$ cat src/rtl/bcd_alu.sv
// bcd_alu: digit-serial sign-magnitude BCD adder/subtractor.
// Handles one start/done transaction at a time. It processes one BCD digit per
// clock, least significant digit first.
//   clock       in   system clock (rising edge)
//   reset       in   synchronous active-high reset
//   start       in   request, sampled only while idle
//   operation   in   3'b000 SUM, 3'b001 SUB, anything else is an error
//   operand0/1  in   packed-BCD magnitudes A and B (nibble 0 = LSD)
//   sign0/1     in   operand signs (1 = negative)
//   busy        out  high while the operation is in progress
//   done        out  one-cycle pulse when the result outputs are updated
//   result      out  packed-BCD result magnitude
//   result_sign out  result sign (never negative for a zero result)
//   overflow    out  carry out of the MSD on an effective add
//   error       out  unsupported operation code
module bcd_alu #(
    parameter int DIGIT_NUM = 8
) (
    input  logic                   clock,
    input  logic                   reset,
    input  logic                   start,
    input  logic [2:0]             operation,
    input  logic [DIGIT_NUM*4-1:0] operand0,
    input  logic                   sign0,
    input  logic [DIGIT_NUM*4-1:0] operand1,
    input  logic                   sign1,
    output logic                   busy,
    output logic                   done,
    output logic [DIGIT_NUM*4-1:0] result,
    output logic                   result_sign,
    output logic                   overflow,
    output logic                   error
);

    localparam int W  = DIGIT_NUM * 4;
    localparam int IW = (DIGIT_NUM > 1) ? $clog2(DIGIT_NUM) : 1;
    localparam logic [IW-1:0] LAST_IDX = IW'(DIGIT_NUM - 1);
    localparam logic [2:0] OP_SUM = 3'b000;
    localparam logic [2:0] OP_SUB = 3'b001;

    typedef enum logic [1:0] {
        S_IDLE = 2'd0,
        S_PREP = 2'd1,
        S_CALC = 2'd2,
        S_DONE = 2'd3
    } state_t;

    state_t          r_state;
    state_t          w_next;
    logic [W-1:0]    r_a;
    logic [W-1:0]    r_b;
    logic [W-1:0]    r_acc;
    logic            r_sign0;
    logic            r_sign1;
    logic            r_sub;
    logic            r_eff_sub;
    logic            r_rsign;
    logic            r_carry;
    logic [IW-1:0]   r_idx;
    logic            r_busy;
    logic            r_done;
    logic [W-1:0]    r_result;
    logic            r_result_sign;
    logic            r_overflow;
    logic            r_error;

    logic            w_op_ok;
    logic            w_sign_b;
    logic            w_diff_signs;
    logic            w_swap;
    logic [4:0]      w_sum;
    logic [4:0]      w_rhs;
    logic [4:0]      w_sub_wrap;
    logic [3:0]      w_digit;
    logic            w_cout;
    logic [W-1:0]    w_acc_next;

    assign w_op_ok      = (operation == OP_SUM) || (operation == OP_SUB);
    // Subtraction is addition of B with its sign flipped.
    assign w_sign_b     = r_sign1 ^ r_sub;
    assign w_diff_signs = r_sign0 ^ w_sign_b;
    // Packed BCD orders like unsigned binary, so a plain compare picks the larger magnitude.
    assign w_swap       = w_diff_signs && (r_b > r_a);
    assign w_acc_next   = {w_digit, r_acc[W-1:4]};

    // Next-state logic for the operation sequencer.
    always_comb begin
        w_next = r_state;
        case (r_state)
            S_IDLE: begin
                if (start) begin
                    if (w_op_ok) begin
                        w_next = S_PREP;
                    end else begin
                        w_next = S_DONE;
                    end
                end else begin
                    w_next = S_IDLE;
                end
            end
            S_PREP: w_next = S_CALC;
            S_CALC: begin
                if (r_idx == LAST_IDX) begin
                    w_next = S_DONE;
                end else begin
                    w_next = S_CALC;
                end
            end
            S_DONE:  w_next = S_IDLE;
            default: w_next = S_IDLE;
        endcase
    end

    // One-digit BCD add or subtract on the current low nibbles.
    always_comb begin
        w_sum      = {1'b0, r_a[3:0]} + {1'b0, r_b[3:0]} + {4'b0000, r_carry};
        w_rhs      = {1'b0, r_b[3:0]} + {4'b0000, r_carry};
        w_sub_wrap = {1'b0, r_a[3:0]} + 5'd10 - w_rhs;
        w_digit    = 4'd0;
        w_cout     = 1'b0;
        if (r_eff_sub) begin
            if ({1'b0, r_a[3:0]} < w_rhs) begin
                w_digit = w_sub_wrap[3:0];
                w_cout  = 1'b1;
            end else begin
                w_digit = r_a[3:0] - w_rhs[3:0];
                w_cout  = 1'b0;
            end
        end else begin
            if (w_sum > 5'd9) begin
                w_digit = w_sum[3:0] + 4'd6;
                w_cout  = 1'b1;
            end else begin
                w_digit = w_sum[3:0];
                w_cout  = 1'b0;
            end
        end
    end

    // State register.
    always_ff @(posedge clock) begin
        if (reset) begin
            r_state <= S_IDLE;
        end else begin
            r_state <= w_next;
        end
    end

    // Handshake outputs, registered from the upcoming state.
    always_ff @(posedge clock) begin
        if (reset) begin
            r_busy <= 1'b0;
            r_done <= 1'b0;
        end else begin
            r_busy <= (w_next == S_PREP) || (w_next == S_CALC);
            r_done <= (w_next == S_DONE);
        end
    end

    // Operand capture, digit-serial datapath and result registers.
    always_ff @(posedge clock) begin
        if (reset) begin
            r_a           <= '0;
            r_b           <= '0;
            r_acc         <= '0;
            r_sign0       <= 1'b0;
            r_sign1       <= 1'b0;
            r_sub         <= 1'b0;
            r_eff_sub     <= 1'b0;
            r_rsign       <= 1'b0;
            r_carry       <= 1'b0;
            r_idx         <= '0;
            r_result      <= '0;
            r_result_sign <= 1'b0;
            r_overflow    <= 1'b0;
            r_error       <= 1'b0;
        end else begin
            case (r_state)
                S_IDLE: begin
                    if (start && w_op_ok) begin
                        r_a     <= operand0;
                        r_b     <= operand1;
                        r_sign0 <= sign0;
                        r_sign1 <= sign1;
                        r_sub   <= (operation == OP_SUB);
                    end else if (start) begin
                        r_result      <= '0;
                        r_result_sign <= 1'b0;
                        r_overflow    <= 1'b0;
                        r_error       <= 1'b1;
                    end
                end
                S_PREP: begin
                    if (w_swap) begin
                        r_a     <= r_b;
                        r_b     <= r_a;
                        r_rsign <= w_sign_b;
                    end else begin
                        r_rsign <= r_sign0;
                    end
                    r_eff_sub <= w_diff_signs;
                    r_carry   <= 1'b0;
                    r_idx     <= '0;
                end
                S_CALC: begin
                    r_a     <= {4'b0000, r_a[W-1:4]};
                    r_b     <= {4'b0000, r_b[W-1:4]};
                    r_acc   <= w_acc_next;
                    r_carry <= w_cout;
                    r_idx   <= r_idx + IW'(1);
                    if (r_idx == LAST_IDX) begin
                        r_result      <= w_acc_next;
                        // A zero magnitude is always reported as positive.
                        r_result_sign <= r_rsign && (w_acc_next != '0);
                        r_overflow    <= !r_eff_sub && w_cout;
                        r_error       <= 1'b0;
                    end
                end
                default: begin
                    r_carry <= r_carry;
                end
            endcase
        end
    end

    assign busy        = r_busy;
    assign done        = r_done;
    assign result      = r_result;
    assign result_sign = r_result_sign;
    assign overflow    = r_overflow;
    assign error       = r_error;

endmodule

$ cat config.mk
export PLATFORM = asap7
export DESIGN_NAME = bcd_alu
export DESIGN_NICKNAME = d
export VERILOG_FILES = /design/src/rtl/bcd_alu.sv
export SDC_FILE = /design/constraint.sdc
export NUM_CORES = 1
export LEC_CHECK = 0
export BUFFER_PORTS_ARGS = -buffer_cell BUFx3_ASAP7_75t_R
export CAP_MARGIN = 10
export CORE_UTILIZATION = 61
export CORNER = BC
export CTS_CLUSTER_DIAMETER = 25
export DETAILED_ROUTE_END_ITERATION = 8
export GPL_TIMING_DRIVEN = 0
export PLACE_DENSITY_LB_ADDON = 0.12
export SYNTH_ARGS = -nofsm -noshare
export SYNTH_HDL_FRONTEND = slang
export SYNTH_SLANG_ARGS = --single-unit
$ cat constraint.sdc
# times in ps, capacitances in fF
create_clock -name clock -period 320 [get_ports clock]
set_input_delay 48 -clock clock [delete_from_list [all_inputs] [get_ports clock]]
set_output_delay 48 -clock clock [all_outputs]
set_load 1 [all_outputs]
## Word level (Yosys, flattened, before mapping)

Index checks and enable logic that the tools add are counted.

| word-level totals | value |
|---|---|
| register bits | 144 |
| latch bits | 0 |
| memory bits (writable) | 0 |
| memory bits (read-only) | 0 |
| bits of input ports | 72 |
| output and inout bits | 37 |
| word-level logic and storage cells | 92 |
| memories | 0 |

| operators by class | value |
|---|---|
| add/subtract/negate cells | 8 |
| multipliers | 0 |
| div/mod/pow operators | 0 |
| order comparisons | 3 |
| equality and inequality tests | 13 |
| shift-type cells | 0 |
| mux-type cells | 33 |
| bitwise gates (word level) | 2 |
| reduce and logical (&&, ||, !) cells | 16 |

Operators with widths:

| operator | count |
|---|---|
| two-way mux 32 bit | 7 |
| one-hot mux 32 bit (3 select lines) | 2 |
| one-hot mux 32 bit (2 select lines) | 1 |
| > comparator 32 bit | 1 |
| nonzero test 32 bit | 1 |
| two-way mux 1 bit | 12 |
| two-way mux 4 bit | 3 |
| inequality test 2 bit, second input constant | 5 |
| == test 2 bit, second input constant | 4 |
| one-hot mux 1 bit (2 select lines) | 4 |
| one-hot mux 2 bit (4 select lines) | 1 |
| subtractor 4 bit | 2 |
| one-hot mux 3 bit (2 select lines) | 1 |
| adder 4 x 1 -> 5 bit | 1 |
| adder 4 x 4 -> 5 bit | 1 |
| adder 5 x 1 -> 5 bit | 1 |
| > comparator 5 x 4 -> 1 bit, second input constant | 1 |
| < comparator 4 x 5 -> 1 bit | 1 |
| adder 4 x 3 -> 4 bit, second input constant | 1 |
| adder 4 bit, second input constant | 1 |
| == test 2 x 1 -> 1 bit, second input constant | 2 |
| logical AND 1 bit | 4 |
| two-way mux 2 bit | 2 |
| AND reduction 4 bit | 1 |
| 12 further kinds | 15 |

## Longest topological paths before layout

Gate-level depths: netlist of run 1.

| depth | value |
|---|---|
| depth after elaboration | 9 |
| depth in mapped cells | 14 |
| gate-level depth less buffers | 13 |

## Worst setup path before layout of run 1

No wires, ideal clock.

| path | value |
|---|---|
| path kind | reg-to-reg |
| start | reg r_b[1] |
| end | reg r_result[31], in the netlist result[31] |
| setup time | 13.2 ps |
| arrival time | 291.5 ps |
| required time | 306.8 ps |
| setup slack | 15.4 ps |
| stages on the path, launching flop included | 15 |
| buffers on the path | 2 |
| period minus slack after synthesis | 304.6 ps |
| cell sequence | DFFHQNx1 BUFx2 INVx1 AO21x1 AND2x2 FAx1 INVx1 FAx1 AO221x1 BUFx2 OA31x2 XNOR2x2 AO21x1 OR2x2 AOI211x1 |

| between the ends | value |
|---|---|
| word-level cells in the longest chain between the ends | 7 |
| elaborated cells on any way between the ends | 13 |
| classes of those cells | 6 x add/sub; 2 x order compare; 5 x mux |

Ends and longest elaborated chain:

| what | line | source |
|---|---|---|
| start: declaration | 51 | `logic [W-1:0] r_b;` |
| start signal: assignment | 182 | `r_b <= operand1;` |
| start signal: assignment | 196 | `r_b <= r_a;` |
| start signal: assignment | 207 | `r_b <= {4'b0000, r_b[W-1:4]};` |
| adder 4 x 4 -> 5 bit | 116 | `w_sum = {1'b0, r_a[3:0]} + {1'b0, r_b[3:0]} + {4'b0000, r_carry};` |
| adder 5 x 1 -> 5 bit | 116 |  |
| adder 4 x 3 -> 4 bit / > comparator 5 x 4 -> 1 bit (equally long branches) | 131, 130 |  |
| two-way mux 4 bit | 130 | `if (w_sum > 5'd9) begin` |
| two-way mux 4 bit * | 121 | `if (r_eff_sub) begin` |
| two-way mux 32 bit * | 211 | `if (r_idx == LAST_IDX) begin` |
| one-hot mux 32 bit (2 select lines) * | 178 | `case (r_state)` |
| end signal: assignment | 212 | `r_result <= w_acc_next;` |
| end: declaration | 62 | `logic [W-1:0] r_result;` |

Mark *: on every way between the ends. The rest lies on a longest branch, timed or not. The select of a mux whose other input is x is not followed.
A chain may end at the register's enable or synchronous reset.

## Final worst setup path of run 1

| path | value |
|---|---|
| start | reg r_b[31] |
| end | reg r_b[8] |

| between the ends | value |
|---|---|
| word-level cells in the longest chain between the ends | 4 |

Ends and longest elaborated chain:

| what | line | source |
|---|---|---|
| > comparator 32 bit | 83 | `assign w_swap = w_diff_signs && (r_b > r_a);` |
| logical AND 1 bit | 83 |  |
| inequality test 2 bit (no line) | -- |  |
| AND reduction 3 bit (no line) | -- |  |

No other way between the ends.

==> flow_metrics.tcl, run 1 <==
set metrics [dict create \
    status "finished, final reports clean" \
    crit_type "register to register" \
    worst_path_max_delay_cell "DFFHQNx2" \
    drive_gt1_share_pct 46.3 \
    maxCapViolations 0 \
    yosysMostFrequentCell "OA211x2" \
    drtPass1Iterations 4 \
    clock_skew_ps 7.54 \
    synth_cell_types 39 \
    synth_ff_type "DFFHQNx1" \
    synth_area_leaders "DFFHQNx1 28%, OA211x2 17%, NAND2x1 6.8%" \
    r2r_cells 10 \
    synth_area_per_cell_sq_um 0.115 \
    clk_latency_ps 66 \
    max_stage_delay_ps 53 \
    hold_buffers 0 \
    syn2layout_area_growth_pct 13.8 \
    post-route-period-util_pct 99.3 \
    ys.warnings.count 1 \
    crit_path_max_fanout 10 \
    dp.cells 1489 \
    crit_family "simple AND/OR/NAND/NOR gates" \
    slew_viol_final 0 \
    relSlewSlack_pct 72.6 \
    grt_overflow 0 \
    min_from "operand1[30]" \
    cts_max_path_buffers 2 \
    cts.clk_slew.worst_paths_ps 15 \
    worstHoldPathCells 3 \
    r2r-end "r_b[8]" \
    grt_max_degree 17 \
    endpoint_kind "register" \
    power_per_cell_area_nw_per_um2 14600 \
    path_buf_inv 2 \
    clock.fmax_mhz 3150 \
    gp_congestion 0.607 \
    crit_top_cell "OR4x1" \
    arrival_ps 373 \
    num_antenna_cells 0 \
    io_buffers 108 \
    r2r-start "r_b[31]" \
    ff2ff_setup_slack_ps 2 \
    wl_um 3770 \
    core_sq_um 238 \
    tightest_slew_ps 87.8 \
    synth_commonest_cells "207 x OA211x2, 170 x INVx1, 140 x DFFHQNx1" \
    grtUsageTotal_pct 14.7 \
    syn_inst 1267 \
    avgViaCountPerCell 8.06 \
    cts_tree "built" \
    post-place-ws_ps -9.61 \
    dp_hpwl_um 2780 \
    syn_area_sq_um 146 \
    cts_sinks 140 \
    cts-buffers-inserted 17 \
    synth-seq-cells 140 \
    timing.final.ws_setup_ps 2.09 \
    min_to "r_b[30]" \
    ant_nets 0 \
    rows 57 \
    grt_pass1_wl_um 5720 \
    tns_ps 0 \
    p_leak_nw 111 \
    crit_chain "XOR2x2, OR4x1, OR4x1, OR4x1, OA31x2, NAND2x1, BUFx3, BUFx2, OA211x2, AO21x2" \
    synth.yosys.seq_area_share_pct 27.9 \
    finalSetupViolCount 0 \
    required_ps 375 \
    power_mw 2.43 \
    die_w_um 17.5 \
    die_h_um 17.5 \
    start_kind "register" \
    cts-root-buf "BUFx4" \
    ir_worst_vdd_mv 7.31 \
    async_reset_ff_share_pct 0 \
    vias 12300 \
    yosysTopAreaCell "DFFHQNx1" \
    wire_per_inst_um 2.47 \
    grt_pass1_vias 11100 \
    drt_iter0_markers 322 \
    synth_top_area_share_pct 27.9 \
    pin_count 109 \
    syn_nets 1346 \
    holdCritPathClass "primary input to register" \
    final_nets 1478 \
    hold_viol_final 0 \
    htreeDepth 4 \
    layout.cells.non_filler 1526 \
    initial_core_util_pct 61.5 \
    drc 0 \
    die-area_sq_um 305 \
    layout_min_cycle_time_ps 318 \
]
==> logic make-up after synthesis <==
kind of cell    after synthesis  synth area share, %
compound gates              448                 34.7
flops                       140                 27.9
buf+inv                     282                 10.8
simple gates                351                 21.5
fa+ha+maj                    13                 1.52
xor+xnor                     33                 3.63
==> metrics by stage <==
| stage | instance area [sq um] | hold slack, ps | utilization, % |
|---|---|---|---|
| 2_1_floorplan | 146 | 41.8 | - |
| 3_3_place_gp | 159 | 44.5 | 66.9 |
| 3_5_place_dp | 159 | 44.3 | 66.9 |
| 4_1_cts | 166 | 1.28 | 69.8 |
| 5_1_grt | 166 | -1.09 | 70.0 |
| 6_report | 166 | 0.829 | 70.0 |
==> cells in the final DEF, fill, tap and decap left out, types with 7 or more instances in the layout <==
master	count
AND2x2	72
AO21x1	110
FAx1	7
OA211x2	207
BUFx10	16
AND4x1	7
XOR2x2	20
DFFHQNx1	138
BUFx2	102
INVx1	167
AO21x2	15
OR4x1	9
AND3x1	7
AOI22x1	17
NAND2x1	113
NOR2x1	89
OA21x2	50
XNOR2x2	12
OR3x1	37
BUFx3	120
AOI211x1	23
==> registers in the layout, summed over array words and instances, names as in the netlist, 2 cells and up <==
register	count
r_idx	3
r_state	2
r_a	32
result	32
r_b	32
r_acc	28
==> worst min-delay path, delay by kind of cell <==
kind	cells	cell delay, ps
buf+inv	1	10
compound gates	2	20
==> power breakdown <==
group	leakage (nW)	internal (mW)	total, mW	switching [mW]
registers	22.9	0.746	0.827	0.0806
logic	82.4	0.433	0.849	0.417
clock network	5.33	0.420	0.756	0.337
==> worst max-delay path by stage <==
stage | from | end | slack [ps] | cells past startpoint
2_1_floorplan | r_b[1] | result[31] | 15 | 14
3_3_place_gp | r_b[1] | result[31] | -7 | 14
3_5_place_dp | r_b[1] | result[31] | -10 | 14
4_1_cts | r_b[31] | r_a[23] | 3 | 9
5_1_grt | r_b[31] | r_b[7] | -0.7 | 10
6_report | r_b[31] | r_b[8] | 2 | 10
==> layer usage <==
metal  up-vias  global-route usage, %  routed length [um]
M1        4611                      -                   -
M7           -                      0                   0
M2        6598                   32.0                1250
M6           0                      0                   0
M5           0                   3.37                 120
M4         133                   3.55                 461
M3         964                   32.2                1930
==> cell type report <==
cell class | instances | area (sq um)
multi-input cells | 845 | 89.6
plain buffers | 112 | 8.40
inverters | 170 | 7.48
clock buffers | 20 | 4.36
well taps | 114 | 3.32
clock inverters | 12 | 2.41
flip-flops and latches | 140 | 40.9
fillers | 1346 | 71.3
repair buffers | 113 | 9.94
==> repair_timing <==
item | CTS | global route
setup buffers | 0 | 5
pin swaps | 0 | 4
gates resized for setup | 7 | 3
setup endpoints to repair | 3 | 56
Power figures use the tool's default switching activity.
==> run 2: changes to the inputs <==
BUFFER_PORTS_ARGS = not set   (was -buffer_cell BUFx3_ASAP7_75t_R)
CORE_UTILIZATION = 64   (was 61)
DONT_BUFFER_PORTS = 1   (was not set)
==> run 2 against run 1 <==
Setup slack gained 5.7 ps; via count shrank 3.6%; sequential share of layout area grew 1.3 points; sequential power is essentially flat; largest power group is now sequential cells.
==> flow_metrics.tcl, run 2 (same netlist as run 1, synthesis figures left out) <==
set metrics [dict create \
    max_stage_delay_ps 55 \
    hold_viol_final 0 \
    rows 55 \
    cts-root-buf "BUFx4" \
    cts.clk_slew.worst_paths_ps 15 \
    clock_skew_ps 5.50 \
    grt_overflow 0 \
    ant_nets 0 \
    path_buf_inv 2 \
    timing.final.ws_setup_ps 7.75 \
    cts-buffers-inserted 17 \
    die_w_um 17.1 \
    layout_min_cycle_time_ps 312 \
    required_ps 376 \
    worstHoldPathCells 3 \
    wire_per_inst_um 2.60 \
    r2r-start "r_a[26]" \
    hold-worst-slack_ps 2.01 \
    ir_worst_vdd_mv 6.27 \
    r2r-end "r_b[2]" \
    drc 0 \
    cts_max_path_buffers 2 \
    relSlewSlack_pct 71.9 \
    clock.fmax_mhz 3200 \
    slew_viol_final 0 \
    crit_family "simple AND/OR/NAND/NOR gates" \
    syn2layout_area_growth_pct 8.14 \
    crit_top_cell "OR4x1" \
    die-area_sq_um 293 \
    min_from "operand0[29]" \
    ff2ff_setup_slack_ps 8 \
    core_sq_um 224 \
    cts_sinks 140 \
    grtUsageTotal_pct 14.8 \
    tightest_slew_ps 89.9 \
    vias 11900 \
    endpoint_kind "register" \
    post-route-period-util_pct 97.6 \
    drtPass1Iterations 4 \
    crit_type "register to register" \
    io_buffers 0 \
    pin_count 109 \
    r2r_cells 10 \
    rsz0062_at_grt "no" \
    min_to "r_a[29]" \
    crit_chain "XOR2x2, AO221x1, OR4x1, OR4x1, OA31x2, NAND2x1, BUFx3, BUFx2, OA211x2, AO21x1" \
    tns_ps 0 \
    grt_pass1_vias 10500 \
    drt_iter0_markers 317 \
    grt_max_degree 19 \
    initial_core_util_pct 65.3 \
    mostFrequentLayoutCells "207 x OA211x2, 167 x INVx1, 139 x DFFHQNx1" \
    crit_path_max_fanout 10 \
    dp_hpwl_um 2730 \
    start_kind "register" \
    drive_gt1_share_pct 42.3 \
    grt_pass1_wl_um 5560 \
    p_leak_nw 103 \
    worst_path_max_delay_cell "DFFHQNx1" \
    arrival_ps 368 \
    cts_tree "built" \
    power_per_cell_area_nw_per_um2 15000 \
    final_nets 1382 \
    avgViaCountPerCell 8.32 \
    finalSetupViolCount 0 \
    gp_congestion 0.613 \
    die_h_um 17.1 \
    num_antenna_cells 0 \
    clk_latency_ps 66 \
    post-place-ws_ps -9.63 \
    holdCritPathClass "primary input to register" \
    status "finished, final reports clean" \
    maxCapViolations 0 \
    final_common_cell "OA211x2" \
    wl_um 3700 \
    htreeDepth 4 \
    nFillCells 1241 \
]
## run 2: changes by cell type in the layout (fill, tap and decap cells not counted), moves of 2 or more
cell          delta
BUFx3          -110
BUFx2           +13
CKINVDCx5p33     -4
CKINVDCx8        +3
INVx8            +3
BUFx24           -2
CKINVDCx9p33     +2
INVx6            -2
## run 2: where the power goes
group | internal, mW | leakage (nW) | switching (mW) | total (mW)
clock network | 0.352 | 5.12 | 0.383 | 0.734
registers | 0.746 | 22.9 | 0.0807 | 0.826
logic | 0.407 | 74.6 | 0.400 | 0.806
## run 2: layout make-up
type	count	area (sq um)	share of cell area [%]
multi-input cells	845	89.6	56.7
flip-flops and latches	140	40.8	25.8
plain buffers	111	8.37	5.30
inverters	170	7.48	4.73
clock inverters	15	3.73	2.36
clock buffers	17	3.37	2.13
well taps	110	3.21	2.03
repair buffers	18	1.44	0.913
## run 2: worst max-delay path by stage
stage / start / end / slack [ps] / cells after the start
final: r_a[26] / r_b[2] / 8 / 10
after global routing: r_b[1] / result[30] / 0.2 / 14
after CTS: r_b[31] / r_b[13] / 0.7 / 9
after detailed placement: r_b[1] / result[31] / -10 / 14
after floorplan: r_b[1] / result[31] / 15 / 14
after global placement: r_b[1] / result[31] / -8 / 14
## run 2: stage by stage
| step | utilization [%] | cell area, sq um | instances | power [mW] |
|---|---|---|---|---|
| 6_report | 70.6 | 158 | 1426 | 2.37 |
| 5_1_grt | 70.6 | 158 | 1426 | 2.41 |
| 4_1_cts | 70.3 | 157 | 1419 | 2.34 |
| 3_5_place_dp | 66.8 | 149 | 1377 | 1.63 |
| 3_3_place_gp | 66.8 | 149 | 1377 | 1.62 |
| 2_1_floorplan | - | 146 | 1267 | 1.53 |
## run 2: per-layer routing
layer,track usage [%],wire length [um],part of all wire [%]
M2,32.0,1230,33
M3,30.9,1820,49
M4,4.61,492,13
M5,4.06,152,4.1
M6,0,0,0
M7,0,0,0
## run 2: timing repair
item                                    4_1_cts  5_1_grt
pin swaps                                     3        1
endpoints found under the setup margin        5       60
gates resized for setup                       8        1
hold endpoints to repair                     11        2
setup buffers                                 0        5
hold buffers                                 11        2
## run 2: worst min-delay path, stage by stage
cell and delay, ps:
BUFx2 11, AOI22x1 7, AOI211x1 13
==> run 3: changes to the inputs <==
HOLD_SLACK_MARGIN = 15.0   (was not set)
==> run 3 against run 2 <==
Sequential cell count is the same; utilization grew 1.3 points; routed wire length grew 2.1%; sequential share of layout area shrank 0.44 points; critical path type unchanged; largest cell class unchanged.
==> flow_metrics.tcl, run 3 (same netlist as run 1, synthesis figures left out) <==
set metrics [dict create \
    status "finished, final reports clean" \
    crit_path_max_fanout 10 \
    p_leak_nw 105 \
    relSlewSlack_pct 71.9 \
    post-route-period-util_pct 99.0 \
    syn2layout_area_growth_pct 10.1 \
    arrival_ps 378 \
    pin_count 109 \
    worst_path_max_delay_cell "DFFHQNx1" \
    cts.clk_slew.worst_paths_ps 14 \
    ir_worst_vdd_mv 6.27 \
    num_antenna_cells 0 \
    final_nets 1420 \
    placed_cell_area_sq_um 149 \
    htreeDepth 4 \
    clock_skew_ps 4.89 \
    ant_nets 0 \
    rsz0062_at_grt "no" \
    wire_per_inst_um 2.58 \
    drtPass1Iterations 4 \
    rows 55 \
    core_sq_um 224 \
    slew_viol_final 0 \
    avgViaCountPerCell 8.23 \
    die-area_sq_um 293 \
    endpoint_kind "register" \
    cts_tree "built" \
    grt_max_degree 19 \
    layout.cells.non_filler 1464 \
    maxCapViolations 0 \
    clock.fmax_mhz 3160 \
    crit_type "register to register" \
    max_stage_delay_ps 51 \
    dp.cells 1377 \
    clk_latency_ps 65 \
    holdCritPathClass "primary input to register" \
    drc 0 \
    required_ps 381 \
    crit_top_cell "BUFx2" \
    tightest_slew_ps 90.0 \
    power_per_cell_area_nw_per_um2 14800 \
    drt_iter0_markers 316 \
    die_w_um 17.1 \
    grt_overflow 0 \
    io_buffers 0 \
    crit_chain "XOR2x2, AO221x1, OR4x1, OR4x2, OA31x2, NAND2x1, BUFx3, BUFx2, OA211x2, AOI211x1, BUFx2" \
    drive_gt1_share_pct 44.2 \
    initial_core_util_pct 65.3 \
    mostFrequentLayoutCells "207 x OA211x2, 167 x INVx1, 152 x BUFx2" \
    cts-buffers-inserted 17 \
    grt_pass1_vias 10600 \
    vias 12000 \
    grt_pass1_wl_um 5650 \
    layout_min_cycle_time_ps 317 \
    grtUsageTotal_pct 15.0 \
    dp_hpwl_um 2730 \
    cts_max_path_buffers 2 \
    gp_congestion 0.613 \
    finalSetupViolCount 0 \
    hold_viol_final 0 \
    start_kind "register" \
    final_common_cell "OA211x2" \
    cts-root-buf "BUFx4" \
    nFillCells 1220 \
    die_h_um 17.1 \
    final_area_sq_um 161 \
    wl_um 3780 \
    cts_sinks 140 \
]
[run 3: routing by layer]
layer / track usage [%] / vias up / routed length [um]
M1: - / 4494 / -
M2: 32.7 / 6409 / 1240
M3: 31.5 / 1010 / 1880
M4: 4.46 / 130 / 516
M5: 3.98 / 4 / 146
M6: 0 / 0 / 1
M7: 0 / - / 0
[run 3: power breakdown]
group	internal (mW)	switching [mW]
clock	0.352	0.382
sequential	0.746	0.0805
combinational	0.417	0.407
[run 3: path summary, 6_finish.rpt]
kind | start | endpoint | slack (ps) | cells past startpoint
setup / recovery | r_b[26] | r_b[30] | 3 | 11
hold / removal | operand1[23] | r_b[23] | 16 | 4
setup reg to reg | r_b[26] | r_b[30] | 3 | 11
hold reg to reg | r_rsign | result_sign | 45 | 2
[run 3: what timing repair did]
action / 4_1_cts / 5_1_grt
hold buffers: 39 / 11
hold endpoints to repair: 19 / 11
setup endpoints to repair: 5 / 60
pin swaps: 3 / 1
gates resized for setup: 8 / 4
setup buffers: 0 / 6
[run 3: area by class of cell]
class / count / area [sq um] / area share (%)
clock inverters: 15 / 3.73 / 2.32
inverters: 170 / 7.48 / 4.65
repair buffers: 56 / 4.23 / 2.63
flip-flops and latches: 140 / 40.9 / 25.4
multi-input cells: 845 / 89.6 / 55.7
plain buffers: 111 / 8.37 / 5.20
well taps: 110 / 3.21 / 1.99
clock buffers: 17 / 3.37 / 2.09
[run 3: metrics by stage]
stage	utilization [%]	power (mW)	setup TNS (ps)	worst slack, ps	hold WS, ps
finish	71.9	2.39	0	3.08	15.8
global route	71.9	2.43	0	0.104	15.1
CTS	71.3	2.36	0	0.749	15.0
detailed placement	66.8	1.63	-26.0	-9.63	44.6
global placement	66.8	1.62	-38.2	-7.80	45.0
floorplan	-	1.53	0	15.4	41.8
[run 3: worst max-delay path: cells and delay by family, from the launching register on]
family | cells | cell delay (ps)
AND/OR/NAND/NOR | 3 | 86
AO/OA/AOI/OAI | 4 | 77
XOR/XNOR | 1 | 28
buffers and inverters | 3 | 64
flip-flops | 1 | 51
